==> src/rtl/clarvi_part_sequencer_pkg.sv <==
// Shared RISC-V decode types for the 32-bit Clarvi datapath.
// Also holds the part-ordering rule used by the sequencer and hazard logic.
package clarvi_part_sequencer_pkg;

    typedef enum logic [3:0] {
        OP_ADD,
        OP_SUB,
        OP_SLL,
        OP_SLT,
        OP_SLTU,
        OP_XOR,
        OP_SRL,
        OP_SRA,
        OP_OR,
        OP_AND
    } op_t;

    typedef struct packed {
        op_t         op;
        logic        is32_bit_op;
        logic        instr_part;
        logic [31:0] immediate;
    } instr_t;

    typedef enum logic [1:0] {
        ST_IDLE,
        ST_FIRST,
        ST_SECOND
    } state_t;

    // Compares and right shifts need the high half resolved first.
    function automatic logic is_high_first(input instr_t i);
        logic hf_op;
        hf_op = (i.op == OP_SLT) || (i.op == OP_SLTU) ||
                (i.op == OP_SRL) || (i.op == OP_SRA);
        return hf_op && !i.is32_bit_op;
    endfunction

endpackage

==> src/rtl/clarvi_part_sequencer_result_buffer.sv <==
// 64-bit result + rd output register with valid/ready handshake.
// free tells the sequencer a new result can be loaded this cycle.
module clarvi_result_buffer (
    input  logic        clock,
    input  logic        reset,
    input  logic        load,
    input  logic [63:0] load_result,
    input  logic [4:0]  load_rd,
    input  logic        out_ready,
    output logic        out_valid,
    output logic [63:0] out_result,
    output logic [4:0]  out_rd,
    output logic        free
);

    logic        valid_q, valid_d;
    logic [63:0] result_q, result_d;
    logic [4:0]  rd_q, rd_d;

    always_comb begin
        free     = !valid_q || out_ready;
        valid_d  = valid_q;
        result_d = result_q;
        rd_d     = rd_q;
        if (load) begin
            valid_d  = 1'b1;
            result_d = load_result;
            rd_d     = load_rd;
        end else if (valid_q && out_ready) begin
            valid_d = 1'b0;
        end
    end

    always_ff @(posedge clock) begin
        if (!reset) begin
            valid_q  <= 1'b0;
            result_q <= '0;
            rd_q     <= '0;
        end else begin
            valid_q  <= valid_d;
            result_q <= result_d;
            rd_q     <= rd_d;
        end
    end

    assign out_valid  = valid_q;
    assign out_result = result_q;
    assign out_rd     = rd_q;

endmodule

==> src/rtl/clarvi_part_sequencer.sv <==
// Splits one RV64 op into two 32-bit ALU micro-ops and
// reassembles the halves into a 64-bit writeback result.
module clarvi_part_sequencer
    import clarvi_part_sequencer_pkg::*;
(
    input  logic        clock,
    input  logic        reset,
    input  logic        flush,
    input  logic        in_valid,
    output logic        in_ready,
    input  instr_t      in_instr,
    input  logic [31:0] in_imm_hi,
    input  logic [63:0] in_rs1,
    input  logic [63:0] in_rs2,
    input  logic [4:0]  in_rd,
    output instr_t      alu_instr,
    output logic [31:0] alu_rs1,
    output logic [31:0] alu_rs2,
    output logic        alu_stall,
    input  logic [31:0] alu_result,
    output logic        out_valid,
    input  logic        out_ready,
    output logic [63:0] out_result,
    output logic [4:0]  out_rd
);

    state_t      state_q, state_d;
    instr_t      instr_q, instr_d;
    logic [31:0] imm_hi_q, imm_hi_d;
    logic [63:0] rs1_q, rs1_d;
    logic [63:0] rs2_q, rs2_d;
    logic [4:0]  rd_q, rd_d;
    logic [31:0] hold_q, hold_d;

    logic        free;
    logic        accept;
    logic        part;
    logic        load;
    logic [63:0] load_result;

    function automatic logic [31:0] half(input logic [63:0] v, input logic p);
        return p ? v[63:32] : v[31:0];
    endfunction

    always_comb begin
        part = is_high_first(instr_q) ^ (state_q == ST_SECOND);
        alu_instr            = instr_q;
        alu_instr.instr_part = part;
        alu_instr.immediate  = part ? imm_hi_q : instr_q.immediate;
        alu_rs1 = half(rs1_q, part);
        alu_rs2 = half(rs2_q, part);
    end

    always_comb begin
        in_ready = reset && !flush &&
                   (state_q == ST_IDLE || (state_q == ST_SECOND && free));
        accept    = in_valid && in_ready;
        alu_stall = !reset ||
                    !(state_q == ST_FIRST || (state_q == ST_SECOND && free));
        load = reset && !flush && state_q == ST_SECOND && free;
        // The hold register always carries the half issued in FIRST.
        load_result = part ? {alu_result, hold_q} : {hold_q, alu_result};
    end

    always_comb begin
        state_d = state_q;
        unique case (state_q)
            ST_IDLE:   state_d = accept ? ST_FIRST : ST_IDLE;
            ST_FIRST:  state_d = ST_SECOND;
            ST_SECOND: begin
                if (free) state_d = accept ? ST_FIRST : ST_IDLE;
            end
            default:   state_d = ST_IDLE;
        endcase
        if (flush) state_d = ST_IDLE;
    end

    always_comb begin
        instr_d  = instr_q;
        imm_hi_d = imm_hi_q;
        rs1_d    = rs1_q;
        rs2_d    = rs2_q;
        rd_d     = rd_q;
        hold_d   = (state_q == ST_FIRST) ? alu_result : hold_q;
        if (accept) begin
            instr_d  = in_instr;
            imm_hi_d = in_imm_hi;
            rs1_d    = in_rs1;
            rs2_d    = in_rs2;
            rd_d     = in_rd;
        end
    end

    always_ff @(posedge clock) begin
        if (!reset) begin
            state_q  <= ST_IDLE;
            instr_q  <= '0;
            imm_hi_q <= '0;
            rs1_q    <= '0;
            rs2_q    <= '0;
            rd_q     <= '0;
            hold_q   <= '0;
        end else begin
            state_q  <= state_d;
            instr_q  <= instr_d;
            imm_hi_q <= imm_hi_d;
            rs1_q    <= rs1_d;
            rs2_q    <= rs2_d;
            rd_q     <= rd_d;
            hold_q   <= hold_d;
        end
    end

    clarvi_result_buffer u_buf (
        .clock       (clock),
        .reset       (reset),
        .load        (load),
        .load_result (load_result),
        .load_rd     (rd_q),
        .out_ready   (out_ready),
        .out_valid   (out_valid),
        .out_result  (out_result),
        .out_rd      (out_rd),
        .free        (free)
    );

endmodule

==> config.mk <==
export PLATFORM = asap7
export DESIGN_NAME = clarvi_part_sequencer
export DESIGN_NICKNAME = d
export VERILOG_FILES = /design/src/rtl/clarvi_part_sequencer_pkg.sv /design/src/rtl/clarvi_part_sequencer_result_buffer.sv /design/src/rtl/clarvi_part_sequencer.sv
export SDC_FILE = /design/constraint.sdc
export NUM_CORES = 1
export LEC_CHECK = 0
export BUFFER_PORTS_ARGS = -buffer_cell BUFx2_ASAP7_75t_R
export CAP_MARGIN = 20
export CORE_MARGIN = 3
export CORE_UTILIZATION = 45
export CORNER = BC
export CTS_CLUSTER_SIZE = 28
export DETAILED_ROUTE_END_ITERATION = 7
export HOLD_SLACK_MARGIN = 5.0
export PLACE_DENSITY = 0.8
export SETUP_SLACK_MARGIN = 20.0
export SYNTH_ARGS = -nofsm -noshare
export SYNTH_HDL_FRONTEND = slang
export SYNTH_SLANG_ARGS = --single-unit
export TNS_END_PERCENT = 10
==> constraint.sdc <==
# times in ps, capacitances in fF
create_clock -name clock -period 270 [get_ports clock]
set_clock_uncertainty 15 [all_clocks]
set_input_delay 13.5 -clock clock [delete_from_list [all_inputs] [get_ports clock]]
set_output_delay 13.5 -clock clock [all_outputs]
set_load 2 [all_outputs]
==> impl_metrics.yaml, run 1 <==
route:
  postRouteAntennaNets: 0
  drt_pass1_iterations: 7
  drt_first_iter_violations: 872
  vias_per_cell: 7.604
  vias: 26800
  drc: 0
  route.final.wire_length_um: 9760
  wl_per_cell_um: 2.769
sta:
  final.hold.worst_slack_ps: -25.89
  rsz0062_at_grt: "yes"
  finalHoldViolations: 117
  setup_viol_count_final: 97
  finalCritPeriodShare_pct: 110.5
  timing.setup.tns_ps: -2075
  fmaxAchievable_ghz: 3.353
  timing.max_slew.rel_slack_pct: -3.866
  final-max-slew-violation-count: 31
  layout_min_cycle_time_ps: 298.3
  tightest_slew_ps: 332.4
  fin_ws_ps: -28.28
synth:
  yosys.cell_types.count: 24
  ys_dominant_reg_cell: "DFFHQNx1_ASAP7_75t_R"
  postSynthRegisterBits: 306
  synth.net_count: 2195
  netlist.top_cell.by_area: "DFFHQNx1_ASAP7_75t_R"
  ys_async_sr_fraction_pct: 0
  syn_inst: 1955
  synthesis.area_per_instance_sq_um: 0.1189
  synth.yosys.warnings: 1
  synth-seq-area-share_pct: 38.38
  netlist_area_sq_um: 232.5
  netlist_top_cells_area: "DFFHQNx1_ASAP7_75t_R 38%, OR3x1_ASAP7_75t_R 15%, OA211x2_ASAP7_75t_R 12%"
  synthDominantCellAreaShare_pct: 38.38
grt:
  grt_pass1_wl_um: 10650
  grt_pass1_vias: 20210
  global_route.usage.total_pct: 9.854
  grt-ovfl-total: 0
  maximum_number_of_pins_on_one_net_before_global_route_repair: 132
cells_and_area:
  antenna-diode-count: 0
  mostFrequentLayoutCells: "1426 x BUFx2_ASAP7_75t_R, 386 x OR3x1_ASAP7_75t_R, 304 x DFFHQNx1_ASAP7_75t_R"
  final_net_count: 3587
  final_common_cell: "BUFx2_ASAP7_75t_R"
  area_delta_synth_final_pct: 53.09
  post_layout_nonfiller_instances: 3525
  layout-drive-gt1-share_pct: 58.50
  final_area_sq_um: 355.9
  fillers: 1593
clock_tree:
  tritoncts: "built"
  worst_skew_pair.late_latency_ps: 67
  clk_transition_reported_paths_ps: 15
  h_tree_levels: 1
  clockBufferDepth: 3
  cts-buffers-inserted: 18
  clk_root_buffer_cell: "BUFx8_ASAP7_75t_R"
  numClockSinks: 306
floorplanning:
  die_width_um: 28.73
  die_h_um: 28.73
  core_region_area_sq_um: 508.3
  die_area_sq_um: 825.4
  pin_count: 414
  rows: 83
  initial_core_util_pct: 45.74
placed_design:
  place_congestion: 0.5656
  port_buffers: 412
  dp_cells: 2392
  detailed_place.area_sq_um: 258.8
  detailedPlacementHpwl_um: 4797
outcome:
  status: "complete, but fails checks"
  failing_checks: "hold timing, slew limit, setup timing"
flow_run:
  timing.max_cap.violations: 0
critical_path:
  critical_path.reg2reg.startpoint: "alu_instr[34]"
  critical_path.endpoint_type: "primary output"
  critPathLaunchType: "flip-flop"
  critical_path_required_ps: 242
  cp_max_fo: 63
  worstSetupPathType: "reg2out"
  timing.critical_path.arrival_ps: 270
  crit_path_start: "state_q[1]"
worst_hold_path:
  min-delay-start: "in_rs2[57]"
  worstHoldPathType: "in2reg"
power:
  power_density_nw_per_um2: 13440
  fin_total_pwr_mw: 4.783
  peakVddDrop_uv: 7739
  total_leakage_power_nw: 248.9
==> critical path: stages, from the launching register on <==
cell,delay (ps)
DFFHQNx2_ASAP7_75t_R,46
INVx2_ASAP7_75t_R,12
NAND2x2_ASAP7_75t_R,16
BUFx6f_ASAP7_75t_R,28
OR3x1_ASAP7_75t_R,24
AND4x1_ASAP7_75t_R,27
BUFx3_ASAP7_75t_R,17
==> path summary, 6_finish.rpt <==
| kind | end | cells past startpoint | slack (ps) |
|---|---|---|---|
| worst min-delay path | rs2_q[57] | 4 | -26 |
| worst max-delay path | alu_rs2[2] | 6 | -28 |
| worst max register to register | u_buf.out_result[0] | 10 | 0.7 |
| worst min register to register | u_buf.out_result[25] | 2 | 29 |
==> final cells by class <==
| type | count | area (sq um) | share of cell area (%) |
|---|---|---|---|
| repair buffers | 1577 | 124.1 | 34.88 |
| multi-input cells | 1171 | 117.2 | 32.92 |
| flip-flops and latches | 306 | 89.26 | 25.08 |
| inverters | 273 | 11.98 | 3.367 |
| clock buffers | 31 | 8.471 | 2.380 |
| well taps | 166 | 4.841 | 1.360 |
| clock inverters | 1 | 0.07290 | 0.02048 |
==> what timing repair did <==
item / 4_1_cts / 5_1_grt
setup endpoints to repair: 98 / 186
pin swaps: 38 / 131
resized for setup: 64 / 127
setup buffers: 7 / 3
hold buffers: 489 / 588
hold endpoints to repair: 301 / 301
gates cloned: 3 / 11
==> per-layer routing <==
layer	track usage, %	vias up	share of wire, %	wire length [um]
M1	-	9513	-	-
M2	19.15	13580	26	2574
M3	19.57	3069	49	4754
M4	5.442	635	16	1609
M5	4.124	6	8.4	815
M6	0	2	0.010	1
M7	0	-	0.051	5
==> cells by family after synthesis <==
| kind of cell | count (synthesis) | share of synthesized area, % |
|---|---|---|
| XOR/XNOR | 1 | 0.06899 |
| flip-flops | 306 | 38.38 |
| AO/OA/AOI/OAI | 372 | 18.51 |
| AND/OR/NAND/NOR | 798 | 30.74 |
| buffers and inverters | 478 | 12.30 |
==> power by group <==
part | internal, mW | leakage (nW) | total, mW | switching, mW
Combinational | 0.776 | 190 | 1.37 | 0.594
Sequential | 1.81 | 50.2 | 1.88 | 0.0698
Clock | 0.888 | 8.45 | 1.54 | 0.650
Total | 3.47 | 249 | 4.78 | 1.31
==> cells in the mapped netlist, types with 18 or more instances <==
master and instances:
OR3x1_ASAP7_75t_R 386, DFFHQNx1_ASAP7_75t_R 306, NAND2x1_ASAP7_75t_R 274, INVx1_ASAP7_75t_R 271
OA211x2_ASAP7_75t_R 239, BUFx2_ASAP7_75t_R 163, AND4x1_ASAP7_75t_R 97, AO32x1_ASAP7_75t_R 64
OA21x2_ASAP7_75t_R 33, OR2x2_ASAP7_75t_R 33, AOI21x1_ASAP7_75t_R 32, BUFx3_ASAP7_75t_R 23
BUFx6f_ASAP7_75t_R 18
==> stage by stage <==
stage	worst slack, ps	utilization (%)
after global routing	-38.18	70.03
after detailed placement	27.39	50.92
after global placement	29.40	50.92
after CTS	-27.07	60.26
after floorplan	62.10	-
final	-28.28	70.03
==> registers in the layout (all words and copies together) (netlist names) <==
| register | count |
|---|---|
| rs1_q | 64 |
| rs2_q | 64 |
| u_buf.out_result | 64 |
| hold_q | 32 |
| imm_hi_q | 32 |
| instr_q | 32 |
| alu_instr | 5 |
| rd_q | 5 |
| u_buf.out_rd | 5 |
| state_q | 2 |
| u_buf.out_valid | 1 |
Note: power is estimated with default switching activity, not from simulation.
==> run 2, diff against run 1 <==
--- a/config.mk
+++ b/config.mk
@@ -15,5 +15,5 @@
 export HOLD_SLACK_MARGIN = 5.0
 export PLACE_DENSITY = 0.8
-export SETUP_SLACK_MARGIN = 20.0
+export SETUP_SLACK_MARGIN = 30.0
 export SYNTH_ARGS = -nofsm -noshare
 export SYNTH_HDL_FRONTEND = slang
==> constraint.sdc (replaced) <==
# times in ps, capacitances in fF
create_clock -name clock -period 270 [get_ports clock]
set_clock_uncertainty 15 [all_clocks]
set_input_delay 54 -clock clock [delete_from_list [all_inputs] [get_ports clock]]
set_output_delay 54 -clock clock [all_outputs]
set_load 2 [all_outputs]
==> impl_metrics.yaml, run 2 (synthesized netlist as in run 1, its figures left out) <==
critical_path:
  critical_path.cell_chain: "AND2x4 > AO211x2 > BUFx10 > OR3x1 > AND4x1 > BUFx2"
  crit_family: "simple AND/OR/NAND/NOR gates"
  crit_path_start: "alu_instr[34]"
  timing.critical_path.arrival_ps: 280
  critical_path.reg2reg.startpoint: "alu_instr[34]"
  worst-path-buf-inv: 2
  critPathLaunchType: "flip-flop"
  crit_path_max_incr_delay_ps: 50
  critical_path.endpoint_type: "primary output"
  critical_path_required_ps: 201
  crit_slowest_cell: "DFFHQNx2_ASAP7_75t_R"
  cp_max_fo: 47
  worstSetupPathType: "reg2out"
sta:
  rsz0062_at_grt: "yes"
  finalCritPeriodShare_pct: 129.1
  timing.max_slew.rel_slack_pct: 15.17
  fmaxAchievable_ghz: 2.869
  finalHoldViolations: 0
  tightest_slew_ps: 271.5
  final-max-slew-violation-count: 0
  layout_min_cycle_time_ps: 348.6
  setup_viol_count_final: 98
  fin_ws_ps: -78.58
  final.hold.worst_slack_ps: 9.395
route:
  drc: 0
  drt_first_iter_violations: 629
  postRouteAntennaNets: 0
  route.final.wire_length_um: 7515
  vias_per_cell: 7.534
  wl_per_cell_um: 2.562
  drt_pass1_iterations: 4
  vias: 22100
cells_and_area:
  antenna-diode-count: 0
  final_net_count: 2996
  layout-drive-gt1-share_pct: 49.84
  mostFrequentLayoutCells: "844 x BUFx2_ASAP7_75t_R, 386 x OR3x1_ASAP7_75t_R, 304 x DFFHQNx1_ASAP7_75t_R"
  fillers: 2042
  area_delta_synth_final_pct: 34.24
  final_common_cell: "BUFx2_ASAP7_75t_R"
placed_design:
  place_congestion: 0.5589
  detailedPlacementHpwl_um: 4902
  port_buffers: 412
clock_tree:
  numClockSinks: 306
  clk_transition_reported_paths_ps: 19
  worst_skew_pair.late_latency_ps: 67
  tritoncts: "built"
  h_tree_levels: 1
  clockBufferDepth: 3
  cts-buffers-inserted: 18
  clk_root_buffer_cell: "BUFx8_ASAP7_75t_R"
flow_run:
  timing.max_cap.violations: 0
worst_hold_path:
  min-delay-start: "in_rs1[44]"
  worstHoldPathType: "in2reg"
power:
  fin_total_pwr_mw: 4.427
  total_leakage_power_nw: 221.7
  peakVddDrop_uv: 8609
  power_density_nw_per_um2: 14180
outcome:
  status: "complete, but fails checks"
  failing_checks: "setup timing"
floorplanning:
  die_area_sq_um: 825.4
  rows: 83
  die_width_um: 28.73
  pin_count: 414
  initial_core_util_pct: 45.74
  die_h_um: 28.73
  core_region_area_sq_um: 508.3
grt:
  grt_pass1_vias: 20430
  grt_pass1_wl_um: 11020
  grt-ovfl-total: 0
  maximum_number_of_pins_on_one_net_before_global_route_repair: 117
  global_route.usage.total_pct: 10.21
-- run 2: repair_timing --
item / CTS / global route
gates resized for setup: 49 / 94
pin swaps: 44 / 116
gates cloned: 2 / 0
endpoints found under the setup margin: 134 / 220
setup buffers: 2 / 3
endpoints found under the hold margin: 300 / 3
hold buffers: 481 / 3
-- run 2: area by class of cell --
type	instances	area (sq um)	share of cell area [%]
inverter	273	11.98	3.840
multi-input combinational	1171	117.5	37.64
timing repair buffer	986	80.63	25.84
sequential	306	89.26	28.60
clock inverter	2	0.2041	0.06541
clock buffer	29	7.684	2.462
tap	166	4.841	1.551
-- run 2: layer usage --
metal	track usage (%)	routed length [um]	vias to the layer above	part of all wire, %
M1	-	-	8330	-
M2	19.75	2188	11470	29
M3	19.94	3463	1959	46
M4	6.011	1301	340	17
M5	4.439	558	2	7.4
M6	0	3	0	0.040
M7	0	0	-	0
-- run 2: power breakdown --
group          total, mW  switching, mW  leakage, nW  internal [mW]
combinational       1.12          0.496          164          0.619
sequential          1.87         0.0650         50.2           1.81
clock               1.44          0.639         7.74          0.802
total               4.43           1.20          222           3.23
-- run 2: per-stage QoR --
step | utilization, % | setup WS (ps) | TNS (ps) | cell area, sq um | instances
6_report | 61.40 | -78.58 | -6441 | 312.1 | 2933
5_1_grt | 61.40 | -84.30 | -7471 | 312.1 | 2933
4_1_cts | 60.32 | -73.84 | -6538 | 306.6 | 2927
3_5_place_dp | 51.51 | -0.8938 | -1.493 | 261.8 | 2411
3_3_place_gp | 51.51 | -5.550 | -30.60 | 261.8 | 2411
2_1_floorplan | - | 30.48 | 0 | 232.5 | 1955
-- run 2: worst reg2reg max path: cells and delay by family (launching register included) --
kind / cells / stage delay (ps)
buf+inv: 5 / 89
flops: 1 / 50
compound gates: 3 / 96
-- run 2: path summary, 6_finish.rpt --
check	slack [ps]	cells past startpoint	endpoint
max	-79	6	alu_instr[25]
min	9	4	rs1_q[44]
max reg2reg	10	8	u_buf.out_result[6]
min reg2reg	31	2	u_buf.out_result[19]
